File: src/rtl/chunk_pixel_serializer.sv
// Serializes 16-bit pixel chunks from a small FIFO into a 1-bit pixel stream, one pixel per pixel_en.
// Optional SERIALIZER_UNDERRUN_CNT_EN adds an 8-bit saturating count of underrun pixels.
module chunk_pixel_serializer #(
  parameter int FIFO_DEPTH  = 4,
  parameter int LINE_PIXELS = 480
) (
  input  logic        clk,
  input  logic        rst,
  input  logic [15:0] chunk_in,
  input  logic        chunk_valid,
  output logic        chunk_ready,
  input  logic        line_start,
  input  logic        pixel_en,
  output logic        pixel_on,
  output logic        line_done,
  output logic        underrun
`ifdef SERIALIZER_UNDERRUN_CNT_EN
  ,
  output logic [7:0]  underrun_count
`endif
);

  localparam int PW = $clog2(FIFO_DEPTH);
  localparam int CW = PW + 1;
  localparam int NW = $clog2(LINE_PIXELS + 1);

  typedef enum logic [1:0] {IDLE, FILL, ACTIVE, DONE} state_t;

  state_t          state_reg;
  logic [15:0]     fifo_mem [FIFO_DEPTH];
  logic [PW-1:0]   wr_ptr_reg;
  logic [PW-1:0]   rd_ptr_reg;
  logic [CW-1:0]   fifo_count_reg;
  logic [NW-1:0]   pix_cnt_reg;
  logic [3:0]      bit_idx_reg;
  logic [15:0]     shift_reg;

  logic        push;
  logic        pop;
  logic        fifo_empty;
  logic        last_pixel;
  logic [15:0] fifo_head;

  assign chunk_ready = (fifo_count_reg < CW'(FIFO_DEPTH));
  assign push        = chunk_valid && chunk_ready;
  assign fifo_empty  = (fifo_count_reg == '0);
  assign fifo_head   = fifo_mem[rd_ptr_reg];
  assign last_pixel  = (pix_cnt_reg == NW'(LINE_PIXELS - 1));

  // Pop decision; line_start and rst both suppress any pop so the FIFO is left intact.
  always_comb begin
    pop = 1'b0;
    if (!rst && !line_start) begin
      case (state_reg)
        FILL:    pop = !fifo_empty && !(pixel_en && last_pixel);
        ACTIVE:  pop = pixel_en && (bit_idx_reg == 4'd15) && !last_pixel && !fifo_empty;
        default: pop = 1'b0;
      endcase
    end
  end

  always_ff @(posedge clk) begin
    if (push && !rst) begin
      fifo_mem[wr_ptr_reg] <= chunk_in;
    end
  end

  always_ff @(posedge clk) begin
    if (rst) begin
      state_reg      <= IDLE;
      wr_ptr_reg     <= '0;
      rd_ptr_reg     <= '0;
      fifo_count_reg <= '0;
      pix_cnt_reg    <= '0;
      bit_idx_reg    <= '0;
      shift_reg      <= '0;
      pixel_on       <= 1'b0;
      line_done      <= 1'b0;
      underrun       <= 1'b0;
`ifdef SERIALIZER_UNDERRUN_CNT_EN
      underrun_count <= '0;
`endif
    end else begin
      if (push) wr_ptr_reg <= wr_ptr_reg + PW'(1);
      if (pop)  rd_ptr_reg <= rd_ptr_reg + PW'(1);
      case ({push, pop})
        2'b10:   fifo_count_reg <= fifo_count_reg + CW'(1);
        2'b01:   fifo_count_reg <= fifo_count_reg - CW'(1);
        default: fifo_count_reg <= fifo_count_reg;
      endcase

      line_done <= 1'b0;

      if (line_start) begin
        state_reg   <= FILL;
        pix_cnt_reg <= '0;
        bit_idx_reg <= '0;
        shift_reg   <= '0;
        pixel_on    <= 1'b0;
      end else begin
        case (state_reg)
          IDLE, DONE: pixel_on <= 1'b0;

          FILL: begin
            if (pixel_en) begin
              pix_cnt_reg <= pix_cnt_reg + NW'(1);
              if (fifo_empty) begin
                pixel_on <= 1'b0;
                underrun <= 1'b1;
`ifdef SERIALIZER_UNDERRUN_CNT_EN
                if (underrun_count != 8'hFF) underrun_count <= underrun_count + 8'd1;
`endif
              end else begin
                // Word arriving while pixels are already being strobed: serve bit 0 straight from the FIFO head.
                pixel_on    <= fifo_head[0];
                shift_reg   <= fifo_head;
                bit_idx_reg <= 4'd1;
                state_reg   <= ACTIVE;
              end
              if (last_pixel) begin
                line_done <= 1'b1;
                state_reg <= DONE;
              end
            end else if (!fifo_empty) begin
              shift_reg   <= fifo_head;
              bit_idx_reg <= 4'd0;
              state_reg   <= ACTIVE;
            end
          end

          ACTIVE: begin
            if (pixel_en) begin
              pixel_on    <= shift_reg[bit_idx_reg];
              pix_cnt_reg <= pix_cnt_reg + NW'(1);
              if (last_pixel) begin
                line_done <= 1'b1;
                state_reg <= DONE;
              end else if (bit_idx_reg == 4'd15) begin
                if (!fifo_empty) begin
                  shift_reg   <= fifo_head;
                  bit_idx_reg <= 4'd0;
                end else begin
                  state_reg <= FILL;
                end
              end else begin
                bit_idx_reg <= bit_idx_reg + 4'd1;
              end
            end
          end

          default: state_reg <= IDLE;
        endcase
      end
    end
  end

endmodule

File: config.mk
export PLATFORM = asap7
export DESIGN_NAME = chunk_pixel_serializer
export DESIGN_NICKNAME = d
export VERILOG_FILES = /design/src/rtl/chunk_pixel_serializer.sv
export SDC_FILE = /design/constraint.sdc
export NUM_CORES = 1
export LEC_CHECK = 0
export ABC_AREA = 1
export ABC_CLOCK_PERIOD_IN_PS = 550
export BUFFER_PORTS_ARGS = -buffer_cell BUFx2_ASAP7_75t_R
export CAP_MARGIN = 20
export CORE_MARGIN = 1
export CORE_UTILIZATION = 47
export CORNER = WC
export CTS_CLUSTER_SIZE = 12
export DETAILED_ROUTE_END_ITERATION = 7
export GPL_TIMING_DRIVEN = 1
export PLACE_DENSITY = 0.66
export SLEW_MARGIN = 20
export SYNTH_ARGS = -nofsm -noshare
export SYNTH_HDL_FRONTEND = slang
export SYNTH_SLANG_ARGS = --single-unit
File: constraint.sdc
# times in ps, capacitances in fF
create_clock -name clk -period 550 [get_ports clk]
set_input_delay 110 -clock clk [delete_from_list [all_inputs] [get_ports clk]]
set_output_delay 110 -clock clk [all_outputs]
set_load 0.5 [all_outputs]
==> out/results.ini, run 1 <==
[run_status]
status=finished, final reports clean

[logic_synthesis]
synth_xor_area_frac=0.00624
syn-num-nets=624
ys_ff_latch=107
syn_area_per_cell_um2=0.128
yosys_warnings=1
syn_area_um2=77.1
yosys.area_share.simple=0.257
synth_cells=603
ys_types=33
synthAdderAreaFrac=0
synth_comb_area_leader=compound AO/OA/AOI/OAI gates
synth_compound_area_frac=0.262
ys_seq_area_frac=0.405

[die]
core_area_um2=162
die-area_um2=219
start_util=0.477
die_x_um=14.8
die_h_um=14.8
ios=25
placementRows=47

[cts]
clock_path_buffers=2
cts_setup_buffers=0
cts_max_level=3
cts-resized-gates=0
cts_buffers=9
cts_tree=done
clkLatencyLatePin_ps=100
clock-sinks=107
cts.clk_slew.worst_paths_ps=51
postCtsHoldBufs=0
cts_root_buf=BUFx4

[cells_and_area]
largest_reg_flops=64
nets=644
utilization=0.511
final_cell_mix=DFFHQNx1 (107), NAND2x1 (102), OA21x2 (65), AO21x1 (63), NOR2x1 (52)
layout.cells.most_common=DFFHQNx1
num_antenna_cells=0
final_layout_size_suffix_gt1_frac=0.247
syn2layout_area_growth_pct=7.16
final_cell_area_um2=82.7
num-fill-cells=837

[place]
pre_cts_slack_ps=76.2
io_buffer_count=24
dpl_cell_area_um2=80.4
globalplace.congestion=0.600
dp_hpwl_um=890

[sta]
setup_tns_ps=0
hold_viol=0
tightest_slew_ps=225
relSlewSlack=0.297
period_needed_ps=479
fin_ws_ps=71.0
rsz0062_at_grt=no
setup_viol=0
fmax_mhz=2090
finClkSkew_ps=8.73
drv_slew=0
post-route-period-util=0.871

[critical_path]
reg2reg_depth=8
cp_slowest_stage_delay_ps=140
cp.required_ps=622
path_max_fanout=11
cp-start-kind=flip-flop
cp-end-kind=flip-flop
critPathKind=flip-flop to flip-flop
arrival_ps=551
worstPathCellList=INVx6 > AND3x4 > AOI21x1 > NOR2x2 > NAND2x2 > BUFx2 > NOR2x1 > AOI211x1
cp_slowest_cell=DFFHQNx1

[drt]
wl_m4_um=82
vias=4894
post_drt_wl_per_cell_um=1.78
vias_per_cell=6.78
m2_length_um=520
routed-wl-m3_um=647
drtIter0Drc=91
drt-total-wl_um=1280
firstDrtPassIters=3
drcViolationCount=0
drtAntennaViolNets=0

[global_route]
grt_overflow_total=0
top_usage_layer=M2
grt_use_m3=0.158
grt_use_total=0.0764
grt_use_m4=0.0226
grt_pass1_vias=4639
use_m2=0.169
grt_pass1_wl_um=2150
grt_max_degree=34

[worst_hold_path]
hp-class=input pin to flip-flop
whs_path_depth=2

[power_and_ir_drop]
total_power_w=0.000479
vdd_ir_drop_max_mv=1.78
power.leakage_nw=923
power_density_nw_per_um2=5800

[flow_run]
cap_violations=0

## power by group
group / switching (W) / total [W] / internal (W)
combinational: 0.0000444 / 0.000108 / 0.0000632
clock: 0.0000631 / 0.000104 / 0.0000413
sequential: 0.0000272 / 0.000267 / 0.000239
## critical path: cells and delay by family, from the launching register on
kind | cells | cell delay [ps]
compound gates | 2 | 50
simple gates | 4 | 167
buf+inv | 2 | 91
flops | 1 | 140
## synthesized netlist by cell type, drive strengths merged
| cell type | n | area share |
|---|---|---|
| DFFHQN | 107 | 0.40 |
| NAND2 | 105 | 0.12 |
| OA21 | 65 | 0.086 |
| AO21 | 63 | 0.071 |
| INV | 54 | 0.034 |
| NOR2 | 54 | 0.063 |
| AOI21 | 36 | 0.054 |
| BUF | 32 | 0.036 |
| AND3 | 19 | 0.023 |
| AO32 | 15 | 0.023 |
| OAI21 | 13 | 0.020 |
| AND2 | 9 | 0.010 |
| NAND3 | 9 | 0.019 |
| OR3 | 6 | 0.0068 |
| AND4 | 4 | 0.0053 |
| NOR3 | 3 | 0.0062 |
| XOR2 | 3 | 0.0062 |
| AOI211 | 2 | 0.0045 |
| AND5 | 1 | 0.0015 |
| OA211 | 1 | 0.0015 |
| OAI22 | 1 | 0.0019 |
| OR2 | 1 | 0.0011 |
## final timing paths
check             slack (ps)           start        endpoint
setup / recovery          71  bit_idx_reg[1]   shift_reg[11]
hold / removal            42     chunk_in[8]  fifo_mem[1][8]
setup reg to reg          71  bit_idx_reg[1]   shift_reg[11]
hold reg to reg           78        underrun        underrun
## metal layers
layer	vias up	share of wire
M7	-	0
M6	0	0
M5	0	0.024
M4	19	0.064
M3	165	0.50
M2	2666	0.41
M1	2044	-
## through the flow
stage | hold WS (ps) | instances
after floorplan | 74.9 | 603
after global placement | 78.2 | 706
after CTS | 38.9 | 722
final | 42.1 | 722
after global routing | 35.6 | 722
after detailed placement | 79.7 | 706
## area by class of cell
type                       instances  area (um2)  area share
sequential                       107        31.2       0.377
timing repair buffer              41        3.25      0.0393
multi-input combinational        410        40.5       0.491
clock inverter                     4       0.889      0.0108
tap                               94        2.74      0.0332
clock buffer                      12        1.40      0.0169
inverter                          54        2.62      0.0318
## logic make-up (layout without fill, tap and decap cells)
family	Yosys count	after routing
AOI/OAI and AO/OA	196	196
xor gates and xnor gates	3	3
buffers and inverters	86	111
DFF	107	107
and+or+nand+nor	211	211
Note: power is estimated with default switching activity, not from simulation.
==> inputs of run 2 (changes only) <==
--- a/config.mk
+++ b/config.mk
@@ -9,13 +9,15 @@
 export ABC_CLOCK_PERIOD_IN_PS = 550
 export BUFFER_PORTS_ARGS = -buffer_cell BUFx2_ASAP7_75t_R
 export CAP_MARGIN = 20
+export CELL_PAD_IN_SITES_DETAIL_PLACEMENT = 1
+export CELL_PAD_IN_SITES_GLOBAL_PLACEMENT = 1
 export CORE_MARGIN = 1
 export CORE_UTILIZATION = 47
 export CORNER = WC
 export CTS_CLUSTER_SIZE = 12
 export DETAILED_ROUTE_END_ITERATION = 7
 export GPL_TIMING_DRIVEN = 1
-export PLACE_DENSITY = 0.66
+export PLACE_DENSITY_LB_ADDON = 0.1
 export SLEW_MARGIN = 20
 export SYNTH_ARGS = -nofsm -noshare
 export SYNTH_HDL_FRONTEND = slang
==> out/results.ini, run 2 (synthesis gave the netlist of run 1 again) <==
[run_status]
status=finished, final reports clean  ; unchanged

[global_route]
grt_overflow_total=0  ; unchanged
grt_use_total=0.0815  ; was 0.0764
grt_max_degree=45  ; was 34
grt_pass1_wl_um=2290  ; was 2150 um
grt_pass1_vias=4945  ; was 4,639

[cells_and_area]
syn2layout_area_growth_pct=7.92  ; was 7.16%
final_cell_mix=DFFHQNx1 (107), NAND2x1 (102), OA21x2 (65), AO21x1 (63), NOR2x1 (52)  ; unchanged
nets=641  ; was 644
num_antenna_cells=0  ; unchanged
layout.cells.most_common=DFFHQNx1  ; unchanged
final_layout_size_suffix_gt1_frac=0.243  ; was 0.247
num-fill-cells=1118  ; was 837
utilization=0.515  ; was 0.511
final_cell_area_um2=83.2  ; was 82.7 um2
multi_input_area_um2=40.5  ; unchanged
seq_area_um2=31.2  ; unchanged
largest_reg_flops=64  ; unchanged

[critical_path]
critPathKind=flip-flop to flip-flop  ; unchanged
cp_slowest_stage_delay_ps=139  ; was 140 ps
path_max_fanout=30  ; was 11
cp-end-kind=flip-flop  ; unchanged
cp_slowest_cell=DFFHQNx1  ; unchanged
rrSetupSlack_ps=87  ; was 71 ps
reg2reg_depth=8  ; unchanged
r2r-start=bit_idx_reg[1]  ; unchanged
worstPathCellList=INVx6 > AND3x4 > AOI21x1 > NOR2x2 > NAND2x2 > BUFx6f > NOR2x1 > AOI211x1  ; was INVx6 > AND3x4 > AOI21x1 > NOR2x2 > NAND2x2 > BUFx2 > NOR2x1 > AOI211x1
cp-start-kind=flip-flop  ; unchanged
r2r-end=shift_reg[11]  ; unchanged
cp.required_ps=626  ; was 622 ps
arrival_ps=539  ; was 551 ps

[worst_hold_path]
worstHoldStart=chunk_in[2]  ; was chunk_in[8]
whs_path_depth=2  ; unchanged
hold_end=fifo_mem[3][2]  ; was fifo_mem[1][8]
hp-class=input pin to flip-flop  ; unchanged

[die]
placementRows=47  ; unchanged
die_x_um=14.8  ; unchanged
core_area_um2=162  ; unchanged
die-area_um2=219  ; unchanged
start_util=0.477  ; unchanged
die_h_um=14.8  ; unchanged
ios=25  ; unchanged

[drt]
m2_length_um=590  ; was 520 um
wl_m4_um=48  ; was 82 um
drt-total-wl_um=1370  ; was 1280 um
vias=4896  ; was 4,894
vias_per_cell=6.81  ; was 6.78
routed-wl-m3_um=699  ; was 647 um
drtAntennaViolNets=0  ; unchanged
drtIter0Drc=110  ; was 91
post_drt_wl_per_cell_um=1.91  ; was 1.78 um
firstDrtPassIters=4  ; was 3
drcViolationCount=0  ; unchanged

[sta]
post-route-period-util=0.842  ; was 0.871
setup_tns_ps=0  ; unchanged
rsz0062_at_grt=no  ; unchanged
setup_viol=0  ; unchanged
period_needed_ps=463  ; was 479 ps
fmax_mhz=2160  ; was 2090 MHz
relSlewSlack=0.291  ; was 0.297
finClkSkew_ps=8.34  ; was 8.73 ps
hold_viol=0  ; unchanged
drv_slew=0  ; unchanged
tightest_slew_ps=227  ; was 225 ps

[cts]
cts_root_buf=BUFx4  ; unchanged
cts_max_level=3  ; unchanged
clock-sinks=107  ; unchanged
cts_tree=done  ; unchanged
clkLatencyLatePin_ps=100  ; about the same
cts_setup_buffers=0  ; unchanged
clock_path_buffers=2  ; unchanged
cts.clk_slew.worst_paths_ps=51  ; about the same
cts_buffers=9  ; unchanged
postCtsHoldBufs=0  ; unchanged
cts-resized-gates=0  ; unchanged

[place]
dp_hpwl_um=949  ; was 890 um
dpl_cell_area_um2=80.1  ; was 80.4 um2
globalplace.congestion=0.543  ; was 0.600
io_buffer_count=24  ; unchanged

[power_and_ir_drop]
power.leakage_nw=937  ; was 923 nW
power_density_nw_per_um2=6160  ; was 5800 nW/um2
vdd_ir_drop_max_mv=1.85  ; was 1.78 mV
total_power_w=0.000513  ; was 0.000479 W

[flow_run]
cap_violations=0  ; unchanged

==> run 2: worst max path at each step <==
stage / startpoint / end / slack [ps] / cells past startpoint
final: bit_idx_reg[1] / shift_reg[11] / 87 / 8
after global routing: fifo_count_reg[0] / shift_reg[11] / 64 / 8
after CTS: bit_idx_reg[1] / shift_reg[11] / 85 / 8
after detailed placement: pixel_en / shift_reg[11] / 81 / 9
after global placement: pixel_en / shift_reg[11] / 89 / 9
after floorplan: state_reg[1] / pix_cnt_reg[4] / 149 / 9
==> run 2: routing by layer <==
layer / GRT usage / part of all wire
M2: 0.183 / 0.43
M3: 0.172 / 0.51
M4: 0.0143 / 0.035
M5: 0.0258 / 0.024
M6: 0 / 0
M7: 0 / 0
==> run 2: critical path: cells and delay by family (launching register included) <==
kind,cells,cell delay [ps]
simple gates,4,159
flops,1,139
buf+inv,2,86
compound gates,2,52
==> run 2: cell type report <==
class	count	share of cell area
timing repair buffer	38	0.0356
multi-input combinational	410	0.487
inverter	54	0.0315
tap	94	0.0329
clock inverter	2	0.00841
sequential	107	0.375
clock buffer	14	0.0296
==> run 2: where the power goes <==
part	total [W]	switching, W	internal, W	leakage (nW)
clock network	0.000138	0.0000635	0.0000740	53.1
registers	0.000267	0.0000274	0.000239	317
logic	0.000108	0.0000446	0.0000629	567
==> run 2: metrics by stage <==
step,hold slack (ps),instances,setup slack (ps)
after floorplan,74.9,603,149
after global placement,78.0,703,89.2
after detailed placement,79.4,703,81.2
after CTS,37.8,719,84.8
after global routing,34.4,719,64.3
final,41.4,719,87.0
